### config.mk
export PLATFORM = ihp-sg13g2
export DESIGN_NAME = bird_motion
export DESIGN_NICKNAME = d
export VERILOG_FILES = /design/src/rtl/bird_motion.sv
export SDC_FILE = /design/constraint.sdc
export NUM_CORES = 1
export LEC_CHECK = 0
export ABC_AREA = 1
export ABC_CLOCK_PERIOD_IN_PS = 2100
export BUFFER_PORTS_ARGS = -buffer_cell sg13g2_buf_4
export CORE_MARGIN = 35
export CORE_UTILIZATION = 54
export CTS_CLUSTER_DIAMETER = 120
export DETAILED_ROUTE_END_ITERATION = 8
export PLACE_DENSITY = 0.76
export SLEW_MARGIN = 25
export SYNTH_ARGS = -nofsm -noshare
export SYNTH_HDL_FRONTEND = slang
export SYNTH_SLANG_ARGS = --single-unit
### constraint.sdc
create_clock -name clk -period 2.1 [get_ports clk]
set_clock_uncertainty 0.05 [all_clocks]
set_input_delay 0.105 -clock clk [delete_from_list [all_inputs] [get_ports clk]]
set_output_delay 0.105 -clock clk [all_outputs]
set_load 0.1 [all_outputs]
### src/rtl/bird_motion.sv
// Vertical motion of the bird: hover in IDLE, gravity/flap physics in FLY,
// gravity-only fall in DYING, frozen in DEAD. All outputs come from flops.
module bird_motion #(
   parameter logic [8:0] START_HEIGHT  = 9'd200,
   parameter logic [8:0] GROUND_HEIGHT = 9'd440,
   parameter int         FLAP_VEL      = 6,
   parameter int         MAX_FALL_VEL  = 8
) (
   input  logic       clk,
   input  logic       rst_n,
   input  logic       frame_tick,
   input  logic       flap_btn,
   input  logic       game_start,
   input  logic       collision,
   output logic [8:0] bird_height,
   output logic       bird_valid,
   output logic [2:0] bird_angle,
   output logic       bird_dead
);

   typedef enum logic [1:0] {StIdle, StFly, StDying, StDead} state_e;

   localparam logic signed [5:0] FlapVel = 6'(-FLAP_VEL);
   localparam logic signed [5:0] MaxVel  = 6'(MAX_FALL_VEL);

   state_e            state_q, state_d;
   logic signed [5:0] vel_q, vel_d, vel_grav;
   logic [8:0]        height_q, height_d;
   logic              flap_prev_q, flap_pend_q, flap_pend_d, flap_edge;
   logic              valid_q, dead_q, dead_d;
   logic [2:0]        angle_q, angle_d;
   logic signed [9:0] height_sum;
   logic              hit_ceiling, hit_ground;

   // Height step at 10 bits signed so both ceiling underflow and ground overshoot are visible.
   always_comb begin
      height_sum  = $signed({1'b0, height_q}) + $signed({{4{vel_q[5]}}, vel_q});
      hit_ceiling = height_sum[9];
      hit_ground  = !hit_ceiling && (height_sum >= $signed({1'b0, GROUND_HEIGHT}));
      vel_grav    = (vel_q >= MaxVel) ? MaxVel : vel_q + 6'sd1;
      flap_edge   = flap_btn & ~flap_prev_q;
   end

   // Next-state, physics update and registered-output decode.
   always_comb begin
      state_d     = state_q;
      height_d    = height_q;
      vel_d       = vel_q;
      flap_pend_d = flap_pend_q | flap_edge;

      unique case (state_q)
         StIdle: begin
            if (game_start) begin
               state_d     = StFly;
               height_d    = START_HEIGHT;
               vel_d       = FlapVel;
               flap_pend_d = 1'b0;
            end
         end
         StFly: begin
            if (frame_tick) begin
               // The tick consumes the pending flap; an edge on this same clock survives.
               flap_pend_d = flap_edge;
               if (hit_ceiling) begin
                  height_d = '0;
                  vel_d    = '0;
               end else if (hit_ground) begin
                  height_d = GROUND_HEIGHT;
                  state_d  = StDead;
               end else begin
                  height_d = height_sum[8:0];
                  vel_d    = flap_pend_q ? FlapVel : vel_grav;
               end
            end
            // Ground hit wins over a simultaneous collision.
            if (collision && (state_d != StDead)) begin
               state_d = StDying;
               if (vel_d < 0) begin
                  vel_d = '0;
               end
            end
         end
         StDying: begin
            if (frame_tick) begin
               if (hit_ground) begin
                  height_d = GROUND_HEIGHT;
                  state_d  = StDead;
               end else begin
                  height_d = height_sum[8:0];
                  vel_d    = vel_grav;
               end
            end
         end
         StDead: begin
            if (game_start) begin
               state_d  = StIdle;
               height_d = START_HEIGHT;
               vel_d    = '0;
            end
         end
      endcase

      dead_d = (state_d == StDead);
      if (dead_d) begin
         angle_d = 3'd4;
      end else if (vel_d < 0) begin
         angle_d = 3'd0;
      end else if (vel_d >= 6'sd6) begin
         angle_d = 3'd4;
      end else begin
         // vel 0..5 maps pairwise onto tilt 1..3
         angle_d = {1'b0, vel_d[2:1]} + 3'd1;
      end
   end

   // State, physics and output registers with synchronous reset.
   always_ff @(posedge clk) begin
      if (!rst_n) begin
         state_q     <= StIdle;
         height_q    <= START_HEIGHT;
         vel_q       <= '0;
         flap_prev_q <= 1'b0;
         flap_pend_q <= 1'b0;
         valid_q     <= 1'b0;
         angle_q     <= 3'd1;
         dead_q      <= 1'b0;
      end else begin
         state_q     <= state_d;
         height_q    <= height_d;
         vel_q       <= vel_d;
         flap_prev_q <= flap_btn;
         flap_pend_q <= flap_pend_d;
         valid_q     <= valid_q | frame_tick;
         angle_q     <= angle_d;
         dead_q      <= dead_d;
      end
   end

   assign bird_height = height_q;
   assign bird_valid  = valid_q;
   assign bird_angle  = angle_q;
   assign bird_dead   = dead_q;

endmodule

# Word level (Yosys, flattened, before mapping)

Index checks and enable logic that the tools add are counted.

$add $sub $neg: 3
Magnitude comparators: 5
Equality and inequality tests: 8
Muxes and demuxes: 34
Bitwise gates (word level): 5
Reductions and logical operators: 7

Operators by type and width:

| cell                   | number |
|---|---|
| $mux W6                | 12 |
| $mux W9                | 5 |
| $pmux W9 S3            | 1 |
| $pmux W6 S4            | 1 |
| $mux W2                | 8 |
| $lt A6 B1 Y1 const B   | 2 |
| $add A10 B6 Y10        | 1 |
| $ge A10 B10 Y1 const B | 1 |
| $mux W3                | 3 |
| $pmux W2 S4            | 1 |
| $add A6 B2 Y6 const B  | 1 |
| $eq A2 B2 Y1 const B   | 3 |
| $ge A6 B4 Y1 const B   | 1 |
| $ge A6 B5 Y1 const B   | 1 |
| $ne A2 B2 Y1 const B   | 3 |
| $reduce_or A4 Y1       | 1 |
| $add A2 B1 Y3 const B  | 1 |
| $reduce_and A3 Y1      | 1 |
| $eq A2 B1 Y1 const B   | 1 |
| $logic_and A1 B1 Y1    | 2 |
| $logic_not A2 Y1       | 1 |
| $mux W1                | 2 |
| $ne A2 B1 Y1 const B   | 1 |
| $not A1 Y1             | 2 |
| 5 further kinds        | 6 |

Bits in registers: 24
Bits of input ports: 6

# Logic depth before layout (Yosys ltp)

Gate-level depths: netlist (run 1).

Word-level depth: 15
Gate-level depth with buffers: 28
Mapped depth without buffers: 27

# Least setup slack after synthesis (run 1)

OpenSTA, ideal clock, no wires.

Path kind: register to register
Start: register height_q[0] (netlist: bird_height[0])
End: register angle_q[0] (netlist: bird_angle[0])
Arrival: 2.130 ns
Data required time: 1.930 ns
Slack: -0.200 ns
Stages on the path, launching flop included: 28
Path buffers: 1
Clock period less this slack: 2.300 ns
Cell sequence: dfrbpq_1 -> nand2_2 -> o21ai_1 -> nand2_2 -> nand2_2 -> nand2_2 -> nand3_1 -> nand3_1 -> nand2_2 -> nand3_1 -> nand2_1 -> nand2_2 -> nand2_2 -> nand2_2 -> buf_8 -> nand2_2 -> nand2_2 -> nand2_2 -> nand2_1 -> nand2_1 -> nand2_1 -> nand2_1 -> nand2_2 -> nor2_2 -> nand2_2 -> nand2_2 -> nand3_1 -> nand2_1

Word-level cells in the longest chain between the ends: 15
Elaborated cells on any way between the ends: 30
Classes of those cells: add/sub (2); order compare (4); eq/ne (2); mux (19); reduce/logical (3)

Ends and longest elaborated chain:

| element                                                   | RTL line | source |
|---|---|---|
| start, declared                                           | 28       | `logic [8:0] height_q, height_d;` |
| start signal, assigned                                    | 129      | `height_q <= height_d;` |
| $add A10 B6 Y10 *                                         | 37       | `height_sum = $signed({1'b0, height_q}) + $signed({{4{vel_q[5]}}, vel_q});` |
| $ge A10 B10 Y1 / $logic_not A1 Y1 (equally long branches) | 39       | `hit_ground = !hit_ceiling && (height_sum >= $signed({1'b0, GROUND_HEIGHT}));` |
| $logic_and A1 B1 Y1                                       | 39       |  |
| $mux W6 / $mux W2 (equally long branches)                 | 67, 85   |  |
| $mux W6 / $mux W2 (equally long branches)                 | 64       | `if (hit_ceiling) begin` |
| $mux W6 / $mux W2 (equally long branches)                 | 61       | `if (frame_tick) begin` |
| $mux W6 / $mux W2 (equally long branches)                 | 51       | `unique case (state_q)` |
| $lt A6 B1 Y1 / $ne A2 B2 Y1 (equally long branches)       | 78, 76   |  |
| $mux W6 / $logic_and A1 B1 Y1 (equally long branches)     | 78, 76   |  |
| $mux W6                                                   | 76       | `if (collision && (state_d != StDead)) begin` |
| $pmux W6 S4                                               | 51       |  |
| $ge A6 B4 Y1 / $add A2 B1 Y3 (equally long branches)      | 108, 112 |  |
| $mux W3                                                   | 108      | `end else if (vel_d >= 6'sd6) begin` |
| $mux W3                                                   | 106      | `end else if (vel_d < 0) begin` |
| $mux W3 *                                                 | 104      | `if (dead_d) begin` |
| end signal, assigned                                      | 134      | `angle_q <= angle_d;` |
| end, declared                                             | 31       | `logic [2:0] angle_q, angle_d;` |

Mark *: on every way between the ends. The rest lies on a longest branch, timed or not. The select of a mux whose other input is x is not followed.
A chain may end at the register's enable or synchronous reset.

# Worst setup path in the final report (run 1)

Start: register height_q[1] (netlist: bird_height[1])
End: register angle_q[0] (netlist: bird_angle[0])

The elaborated chain is that of the path after synthesis.

==> flow_metrics.tcl, run 1 <==
set metrics [dict create \
    syn_area_sq_um 3241 \
    synthTopCellsByArea "dfrbpq_1 (36%), nand2_1 (13%), nand2_2 (8.7%)" \
    seq_area_sq_um 1188 \
    place_area_sq_um 3805 \
    post-route-min-period_ns 2.275 \
    final_cell_mix "buf_1 (51), nand2_1 (46), nand2_2 (39)" \
    hp-class "input pin to register" \
    grt_pass1_wl_um 12000 \
    critical_path.reg2reg.endpoint "bird_angle[0]$_SDFF_PN1_" \
    wl_per_cell_um 21.01 \
    yosys_warnings 1 \
    cts_max_path_buffers 2 \
    cap_violations 0 \
    coreArea_sq_um 5550 \
    clkSlewWorstSetupHoldPaths_ns 0.05 \
    switching_power_w 0.0004031 \
    setup_viol 6 \
    cts_tree "built" \
    nets 376 \
    postRouteAntennaNets 0 \
    ys_types 23 \
    multi_input_area_sq_um 1914 \
    insertion_delay_ns 0.20 \
    hp-start "flap_btn" \
    rsz0062_at_grt "yes" \
    numCtsBuffers 5 \
    drc_errors 0 \
    wirelength_um 7793 \
    finalWorstSetupSlack_ns -0.1753 \
    critPathKind "register to register" \
    overflow 0 \
    areaGrowthSynthToFinish_pct 33.03 \
    hpwlAfterDp_um 5455 \
    power_density_nw_per_um2 304.9 \
    drive_gt1_frac 0.2722 \
    syn_avg_cell_area_sq_um 12.18 \
    holdPathStages 3 \
    io_buffer_count 19 \
    die_y_um 147.5 \
    worst_slew_pin_slew_ns 0.4353 \
    pwr-share-clk 0.164 \
    r2r-start "bird_height[1]$_SDFFE_PN0P_" \
    routabilityCongestion 0.4800 \
    max_slew_margin 0.8264 \
    final_common_cell "buf_1" \
    dieWidth_um 147.5 \
    hold_viol 0 \
    ys_seq_elements 24 \
    cts-htree-levels 2 \
    peakVddDrop_mv 3.044 \
    synth_top_area_cell "dfrbpq_1" \
    nFillCells 271 \
    whs_endpoint "flap_prev_q$_SDFF_PN0_" \
    first_pass_iters 4 \
    nWellTaps 0 \
    rr_worst_depth 26 \
    hold_ws_ns 0.01253 \
    critPathArrivalTime_ns 2.30 \
    combPwrFrac 0.317 \
    fmax_mhz 439.5 \
    dieArea_sq_um 21750 \
    design_area_sq_um 4311 \
    end_kind "register" \
    via_count 2096 \
    antenna_cells 0 \
    status "finished with violations" \
    p_leak_nw 101.4 \
    synth_top_area_share 0.3628 \
    vias_per_cell 5.650 \
    dr_wl_metal3_um 3121 \
    grt_max_degree 9 \
    wl_metal4_um 485 \
    wl_metal2_um 4146 \
    drt_iter0_markers 119 \
    antenna_found_initial 0 \
    ctsRootBufferMaster "buf_4" \
    syn_inst 266 \
    fin_crit_sh 1.083 \
    track_usage 0.04723 \
    cts_sinks 24 \
    highest_layer "Metal5" \
    r2r_slack_ns -0.18 \
    drv_fanout 0 \
    rows 19 \
    ys_seq_area_frac 0.3628 \
    ios 20 \
    internal-power_w 0.0009111 \
    crit_required_ns 2.12 \
    start_util 0.5839 \
    switching_share 0.3067 \
    startpoint_type "register" \
    crit_fanout 5 \
    cts-hold-fix-buffers 0 \
    violations "setup timing" \
    grt_pass1_vias 1957 \
    power_frac_seq 0.519 \
    maxSlewViolCount 0 \
]
==> critical path, stage by stage (launching register included) <==
cell      delay (ns)
dfrbpq_2        0.21
nor2_2          0.05
o21ai_1         0.13
nand2_2         0.08
nand2_2         0.05
nand2_2         0.05
nand3_1         0.07
nand3_1         0.17
nand2_2         0.07
nand3_1         0.10
nand2_1         0.06
nand2_2         0.05
nand2_2         0.04
nand2_2         0.11
buf_1           0.10
nand2_2         0.03
nand2_2         0.05
nand2_2         0.04
nand2_2         0.05
nand2_2         0.04
nand2_2         0.08
nand2_1         0.06
nand2_2         0.06
buf_1           0.10
nor2_1          0.08
nand3_1         0.09
nand2_1         0.05
==> through the flow <==
stage          std cells  worst slack [ns]  power (W)   TNS, ns  utilization
2_1_floorplan        289          -0.01061  0.0009588  -0.01239            -
3_3_place_gp         325          -0.01498   0.001052  -0.01498       0.6855
3_5_place_dp         325          -0.08817   0.001057   -0.1861       0.6855
4_1_cts              368          -0.06251   0.001290   -0.1938       0.7578
5_1_grt              371           -0.3658   0.001368    -2.394       0.7767
6_report             371           -0.1753   0.001314   -0.5454       0.7767
==> what timing repair did <==
item / in CTS / in global routing
pin swaps: 9 / 15
gates resized for setup: 12 / 25
endpoints found under the setup margin: 4 / 16
setup buffers: 35 / 14
==> cells in the mapped netlist (all sizes together) <==
library cell / instances
and2: 2
xnor2: 3
inv: 30
nand2: 85
o21ai: 17
or2: 1
a22oi: 3
nand3: 17
xor2: 6
dfrbpq: 24
nand4: 2
tiehi: 1
nor2b: 8
nor3: 6
nor2: 29
a21o: 1
a21oi: 25
buf: 6
==> logic make-up after synthesis <==
logic type      share of synthesized area
xor+xnor                          0.04031
compound gates                     0.1315
flops                              0.3628
other cells                      0.002240
buf+inv                           0.06999
simple gates                       0.3931
==> layout make-up <==
| cell class | instances | area share |
|---|---|---|
| sequential | 24 | 0.2757 |
| inverter | 30 | 0.03914 |
| timing repair buffer | 80 | 0.1789 |
| multi-input combinational | 205 | 0.4440 |
| clock buffer | 8 | 0.02189 |
| tie | 24 | 0.04040 |
==> sequential cells by signal (all words and copies together) (netlist names) <==
name / flops
bird_angle: 3
bird_dead: 1
bird_height: 9
bird_valid: 1
flap_pend_q: 1
flap_prev_q: 1
state_q: 2
vel_q: 6
==> worst max path at each step <==
stage / end / start / slack, ns
after floorplan: bird_angle[0]$_SDFF_PN1_ / bird_height[0]$_SDFFE_PN0P_ / -0.01
after global placement: bird_angle[0]$_SDFF_PN1_ / bird_height[1]$_SDFFE_PN0P_ / -0.01
after detailed placement: bird_angle[0]$_SDFF_PN1_ / bird_height[1]$_SDFFE_PN0P_ / -0.09
after CTS: bird_angle[0]$_SDFF_PN1_ / vel_q[0]$_SDFF_PN0_ / -0.06
after global routing: bird_angle[0]$_SDFF_PN1_ / bird_height[1]$_SDFFE_PN0P_ / -0.37
final: bird_angle[0]$_SDFF_PN1_ / bird_height[1]$_SDFFE_PN0P_ / -0.18
==> power groups by stage <==
stage,combinational [W],sequential [W],clock [W]
after floorplan,0.000194,0.000765,0
after CTS,0.000389,0.000681,0.000220
after global placement,0.000364,0.000689,0
final,0.000417,0.000682,0.000215
after detailed placement,0.000368,0.000689,0
after global routing,0.000450,0.000684,0.000234
==> routing by layer <==
metal	global-route usage	vias up
Metal1	-	1052
Metal2	0.1232	937
Metal3	0.06946	99
Metal4	0.002027	8
Metal5	0	-
(Power assumes the default switching activity.)
==> inputs of run 2 (changes only) <==
--- a/config.mk
+++ b/config.mk
@@ -7,12 +7,12 @@
 export LEC_CHECK = 0
 export ABC_AREA = 1
 export ABC_CLOCK_PERIOD_IN_PS = 2100
-export BUFFER_PORTS_ARGS = -buffer_cell sg13g2_buf_4
 export CORE_MARGIN = 35
-export CORE_UTILIZATION = 54
+export CORE_UTILIZATION = 55
 export CTS_CLUSTER_DIAMETER = 120
 export DETAILED_ROUTE_END_ITERATION = 8
-export PLACE_DENSITY = 0.76
+export DONT_BUFFER_PORTS = 1
+export PLACE_DENSITY = 0.73
 export SLEW_MARGIN = 25
 export SYNTH_ARGS = -nofsm -noshare
 export SYNTH_HDL_FRONTEND = slang
==> run 2 against run 1 <==
Sequential cell count did not move; worst hold slack got worse by 0.093 ns; wire length fell by 0.18%; the run ends with hold timing, setup timing unresolved; clock power fell by 2%; cell count rose by 5.1%.
==> flow_metrics.tcl, run 2 (same netlist as run 1, synthesis figures left out) <==
set metrics [dict create \
    final_common_cell "buf_1" \
    numCtsBuffers 5 \
    cts_max_path_buffers 2 \
    nWellTaps 0 \
    finalWorstSetupSlack_ns -0.1911 \
    wirelength_um 7779 \
    r2r_slack_ns -0.19 \
    p_leak_nw 97.51 \
    design_area_sq_um 4333 \
    fin_crit_sh 1.091 \
    wl_metal2_um 4142 \
    grt_pass1_wl_um 12510 \
    cts-htree-levels 2 \
    start_util 0.5912 \
    overflow 0 \
    final.setup.tns_ns -1.014 \
    hp-start "rst_n" \
    final_cell_mix "buf_1 (92), nand2_1 (46), nand2_2 (39)" \
    dieArea_sq_um 21540 \
    r2r-start "vel_q[0]$_SDFF_PN0_" \
    routabilityCongestion 0.4825 \
    largest_reg_flops 9 \
    rr_worst_depth 25 \
    vias_per_cell 5.500 \
    drt_iter0_markers 152 \
    worst_slew_pin_slew_ns 0.4457 \
    io_buffer_count 0 \
    crit_fanout 7 \
    cts-hold-fix-buffers 5 \
    grt_pass1_vias 2081 \
    setup_viol 10 \
    dp_slack_ns -0.07370 \
    hold_ws_ns -0.08023 \
    areaGrowthSynthToFinish_pct 33.71 \
    first_pass_iters 4 \
    whs_endpoint "bird_height[3]$_SDFFE_PN1P_" \
    drc_errors 0 \
    nets 395 \
    critPathKind "register to register" \
    p_total_w 0.001288 \
    grt_max_degree 10 \
    cap_violations 0 \
    antenna_cells 0 \
    coreArea_sq_um 5481 \
    antenna_found_initial 0 \
    critical_path.reg2reg.endpoint "bird_angle[0]$_SDFF_PN1_" \
    fin_util 0.7905 \
    hold_viol 4 \
    max_slew_margin 0.8222 \
    postRouteAntennaNets 0 \
    ios 20 \
    peakVddDrop_mv 2.905 \
    power_density_nw_per_um2 297.3 \
    status "finished with violations" \
    dr_wl_metal3_um 3090 \
    maxSlewViolCount 0 \
    cts_tree "built" \
    drive_gt1_frac 0.1872 \
    fmax_mhz 436.5 \
    drv_fanout 0 \
    violations "hold timing, setup timing" \
    cts_sinks 24 \
    crit_required_ns 2.13 \
    wl_metal4_um 547 \
    place_area_sq_um 3587 \
    rows 19 \
    clkSlewWorstSetupHoldPaths_ns 0.06 \
    hp-class "input pin to register" \
    dieWidth_um 146.8 \
    ctsRootBufferMaster "buf_4" \
    wl_per_cell_um 19.95 \
    holdPathStages 1 \
    startpoint_type "register" \
    track_usage 0.04947 \
    insertion_delay_ns 0.20 \
    die_y_um 146.8 \
    via_count 2145 \
    post-route-min-period_ns 2.291 \
    rsz0062_at_grt "yes" \
    end_kind "register" \
    critPathArrivalTime_ns 2.33 \
    hpwlAfterDp_um 5183 \
]
[run 2: cell types whose count changed in the layout (fill, tap and decap cells not counted), sizes merged]
cell,before,now
buf,88,102
dlygate4sd3,0,5
[run 2: routing by layer]
layer	GRT usage	share of wire
Metal2	0.1348	0.53
Metal5	0	0
Metal4	0.001021	0.070
Metal3	0.06918	0.40
[run 2: timing repair]
item / 4_1_cts / 5_1_grt
pin swaps: 7 / 10
gates resized for setup: 9 / 17
endpoints found under the hold margin: 9 / 4
setup buffers: 70 / 7
endpoints found under the setup margin: 4 / 16
[run 2: worst max-delay path, stage by stage, from the launching register on]
cell      delay (ns)
dfrbpq_2        0.20
nand2_2         0.05
o21ai_1         0.14
nand2_2         0.08
buf_1           0.08
nand2_2         0.04
nand2_2         0.06
nand3_1         0.06
buf_2           0.09
nand4_1         0.11
nand2_1         0.09
xnor2_1         0.11
nor2b_2         0.13
nand2_2         0.09
buf_8           0.11
nand2_2         0.04
buf_1           0.07
nand3_1         0.09
o21ai_1         0.07
nand2_1         0.09
nand2_2         0.05
nand2_2         0.07
nand2_2         0.04
nand2_2         0.06
nand3_1         0.05
nand2_1         0.05
[run 2: worst max-delay path by stage]
stage,startpoint,to,cells past startpoint
5_1_grt,vel_q[0]$_SDFF_PN0_,bird_angle[0]$_SDFF_PN1_,29
4_1_cts,vel_q[0]$_SDFF_PN0_,bird_angle[0]$_SDFF_PN1_,28
3_3_place_gp,bird_height[1]$_SDFFE_PN0P_,bird_angle[0]$_SDFF_PN1_,27
2_1_floorplan,bird_height[0]$_SDFFE_PN0P_,bird_angle[0]$_SDFF_PN1_,27
6_report,vel_q[0]$_SDFF_PN0_,bird_angle[0]$_SDFF_PN1_,25
3_5_place_dp,vel_q[1]$_SDFF_PN0_,bird_angle[0]$_SDFF_PN1_,27
[run 2: layout make-up]
cell class	instances	area, sq um
Fill cell	246	1149
Inverter	30	170.6
Tie cell	24	174.2
Clock buffer	8	94.35
Sequential cell	24	1188
Multi-Input combinational cell	205	1907
Timing Repair Buffer	99	798.3
[run 2: power breakdown]
| group | switching (W) | internal (W) |
|---|---|---|
| combinational | 0.000235 | 0.000127 |
| clock | 0.000107 | 0.000104 |
| sequential | 0.0000536 | 0.000661 |
| total | 0.000396 | 0.000892 |
[run 2: stage by stage]
| step | cells | hold slack [ns] |
|---|---|---|
| after floorplan | 289 | 0.1381 |
| final | 390 | -0.08023 |
| after CTS | 395 | -0.08114 |
| after detailed placement | 312 | 0.1338 |
| after global routing | 390 | -0.09094 |
| after global placement | 312 | 0.1309 |
==> inputs of run 3 (changes only) <==
--- a/config.mk
+++ b/config.mk
@@ -5,14 +5,15 @@
 export SDC_FILE = /design/constraint.sdc
 export NUM_CORES = 1
 export LEC_CHECK = 0
-export ABC_AREA = 1
+export ABC_AREA = 0
 export ABC_CLOCK_PERIOD_IN_PS = 2100
+export CORE_ASPECT_RATIO = 0.7
 export CORE_MARGIN = 35
 export CORE_UTILIZATION = 55
 export CTS_CLUSTER_DIAMETER = 120
 export DETAILED_ROUTE_END_ITERATION = 8
 export DONT_BUFFER_PORTS = 1
-export PLACE_DENSITY = 0.73
+export PLACE_DENSITY = 0.72
 export SLEW_MARGIN = 25
 export SYNTH_ARGS = -nofsm -noshare
 export SYNTH_HDL_FRONTEND = slang
==> run 3 against run 2 <==
The flow still finishes with violations (hold timing, setup timing); worst hold slack gained 0.015 ns; wire length grew 31%; critical path type unchanged; sequential share of layout area shrank 3.6 points; sequential cell count is the same; critical path depth shrank 10; area after synthesis grew 24%; clock power is essentially flat; final area grew 15%.
==> flow_metrics.tcl, run 3 <==
set metrics [dict create \
    status "finished with violations" \
    violations "hold timing, setup timing" \
    hold_ws_ns -0.06517 \
    crit_required_ns 2.10 \
    maxSlewViolCount 0 \
    antenna_cells 0 \
    nWellTaps 0 \
    internal-power_w 0.0008866 \
    hp-class "input pin to register" \
    clkSlewWorstSetupHoldPaths_ns 0.05 \
    final_cell_mix "buf_1 (99), o21ai_1 (45), nand2_1 (30)" \
    cap_violations 0 \
    drc_errors 0 \
    dieWidth_um 172.0 \
    place_area_sq_um 4572 \
    fin_util 0.7196 \
    wl_metal4_um 665 \
    cpPeakStageDelay_ns 0.21 \
    cts-htree-levels 2 \
    fmax_mhz 430.9 \
    drv_fanout 0 \
    final.setup.tns_ns -1.035 \
    synthTopCellsByArea "dfrbpq_1 (29%), o21ai_1 (10%), nor2_1 (6.3%)" \
    crit_fanout 6 \
    routabilityCongestion 0.4771 \
    io_buffer_count 0 \
    start_util 0.5789 \
    wl_metal2_um 4565 \
    syn_area_sq_um 4008 \
    rows 18 \
    finalWorstSetupSlack_ns -0.2209 \
    end_kind "register" \
    wirelength_um 10190 \
    dieArea_sq_um 24330 \
    ys_seq_elements 24 \
    final_common_cell "buf_1" \
    critPathArrivalTime_ns 2.32 \
    path_cells "a22oi_1 > o21ai_1 > buf_2 > a221oi_1 > nor3_2 > a221oi_1 > buf_1 > a221oi_1 > and2_2 > a22oi_1 > nand2_2 > buf_1 > o21ai_1 > xnor2_1 > nor4_2" \
    yosysMostFrequentCell "o21ai_1" \
    yosys_warnings 1 \
    design_area_sq_um 4982 \
    combPwrFrac 0.268 \
    cp_common_cell "a221oi_1" \
    largest_reg_flops 9 \
    nets 445 \
    ys_types 36 \
    drive_gt1_frac 0.1023 \
    ctsRootBufferMaster "buf_4" \
    startpoint_type "register" \
    peakVddDrop_mv 2.532 \
    hold_viol 5 \
    p_leak_nw 144.3 \
    overflow 0 \
    power_frac_seq 0.561 \
    max_slew_margin 0.8038 \
    areaGrowthSynthToFinish_pct 24.31 \
    switching_power_w 0.0003559 \
    setup_viol 8 \
    vias_per_cell 6.198 \
    post-route-min-period_ns 2.321 \
    cts_max_path_buffers 2 \
    first_pass_iters 4 \
    cts_tree "built" \
    wl_per_cell_um 23.17 \
    numCtsBuffers 5 \
    switching_share 0.2864 \
    hpwlAfterDp_um 7917 \
    fin_crit_sh 1.105 \
    critPathKind "register to register" \
    cp_slowest_cell "a221oi_1" \
    drt_iter0_markers 129 \
    postRouteAntennaNets 0 \
    rsz0062_at_grt "yes" \
    synthFlopType "dfrbpq_1" \
    worst_slew_pin_slew_ns 0.4921 \
    syn_inst 315 \
    ios 20 \
    power_density_nw_per_um2 249.4 \
    synth_top_area_cell "dfrbpq_1" \
    die_y_um 141.4 \
    via_count 2727 \
    pwr-share-clk 0.171 \
    coreArea_sq_um 6924 \
    ys_seq_area_frac 0.2934 \
    insertion_delay_ns 0.20 \
    track_usage 0.05402 \
    dr_wl_metal3_um 4883 \
    grt_max_degree 13 \
    syn_avg_cell_area_sq_um 12.72 \
    cts-hold-fix-buffers 4 \
    synth_top_area_share 0.2934 \
    antenna_found_initial 0 \
    synth_top_cells_by_count "o21ai_1 (45), nor2_1 (35), nand2_1 (31)" \
    grt_pass1_vias 2580 \
    grt_pass1_wl_um 15390 \
    cts_sinks 24 \
]
## run 3: metal layers
metal | part of all wire | track usage | up-vias
Metal1 | - | - | 1349
Metal2 | 0.45 | 0.1165 | 1239
Metal5 | 0.0077 | 0 | -
Metal4 | 0.065 | 0.0003651 | 6
Metal3 | 0.48 | 0.1005 | 133
## run 3: worst paths after layout
check,cells past startpoint,slack (ns),start,endpoint
max,15,-0.22,vel_q[1]$_SDFF_PN0_,bird_angle[1]$_SDFF_PP0_
min,1,-0.07,rst_n,bird_angle[0]$_SDFF_PN1_
max reg2reg,15,-0.22,vel_q[1]$_SDFF_PN0_,bird_angle[1]$_SDFF_PP0_
min reg2reg,2,0.32,flap_prev_q$_SDFF_PN0_,flap_pend_q$_SDFF_PN0_
## run 3: logic make-up after synthesis
group	count (synthesis)	synth area share
AND/OR/NAND/NOR	146	0.3183
AO/OA/AOI/OAI	100	0.2553
buffers and inverters	33	0.08828
flip-flops	24	0.2934
multiplexers	3	0.01403
XOR/XNOR	8	0.02897
other	1	0.001811
## run 3: worst max-delay path: cells and delay by family (launching register included)
kind	cells	cell delay, ns
and+or+nand+nor	4	0.44
buffers and inverters	3	0.35
xor gates and xnor gates	1	0.15
DFF	1	0.20
AOI/OAI and AO/OA	7	0.99
## run 3: layout make-up
cell class	instances	area (sq um)
clock buffer	8	94.35
multi-input combinational	257	2540
fill	350	1941
timing repair buffer	112	899.9
inverter	15	87.09
tie	24	174.2
sequential	24	1187
## run 3: repair_timing
item	CTS	global route
cloned	0	0
setup buffers	12	13
hold endpoints to repair	9	5
setup endpoints to repair	10	20
pin swaps	11	17
resized for setup	8	16
## run 3: stage by stage
step | hold slack [ns] | std cells | total power, W | worst slack, ns
2_1_floorplan | 0.1463 | 338 | 0.0009191 | -0.1869
3_3_place_gp | 0.1480 | 409 | 0.0009885 | -0.1430
3_5_place_dp | 0.1431 | 409 | 0.0009930 | -0.1996
4_1_cts | -0.07048 | 432 | 0.001227 | -0.1348
5_1_grt | -0.07528 | 440 | 0.001292 | -0.3706
6_report | -0.06517 | 440 | 0.001243 | -0.2209
## run 3: power groups by stage
stage	registers, W	clock network, W	logic, W
2_1_floorplan	0.000712	0	0.000207
3_3_place_gp	0.000706	0	0.000283
3_5_place_dp	0.000706	0	0.000287
4_1_cts	0.000698	0.000217	0.000312
5_1_grt	0.000700	0.000232	0.000359
6_report	0.000698	0.000212	0.000333
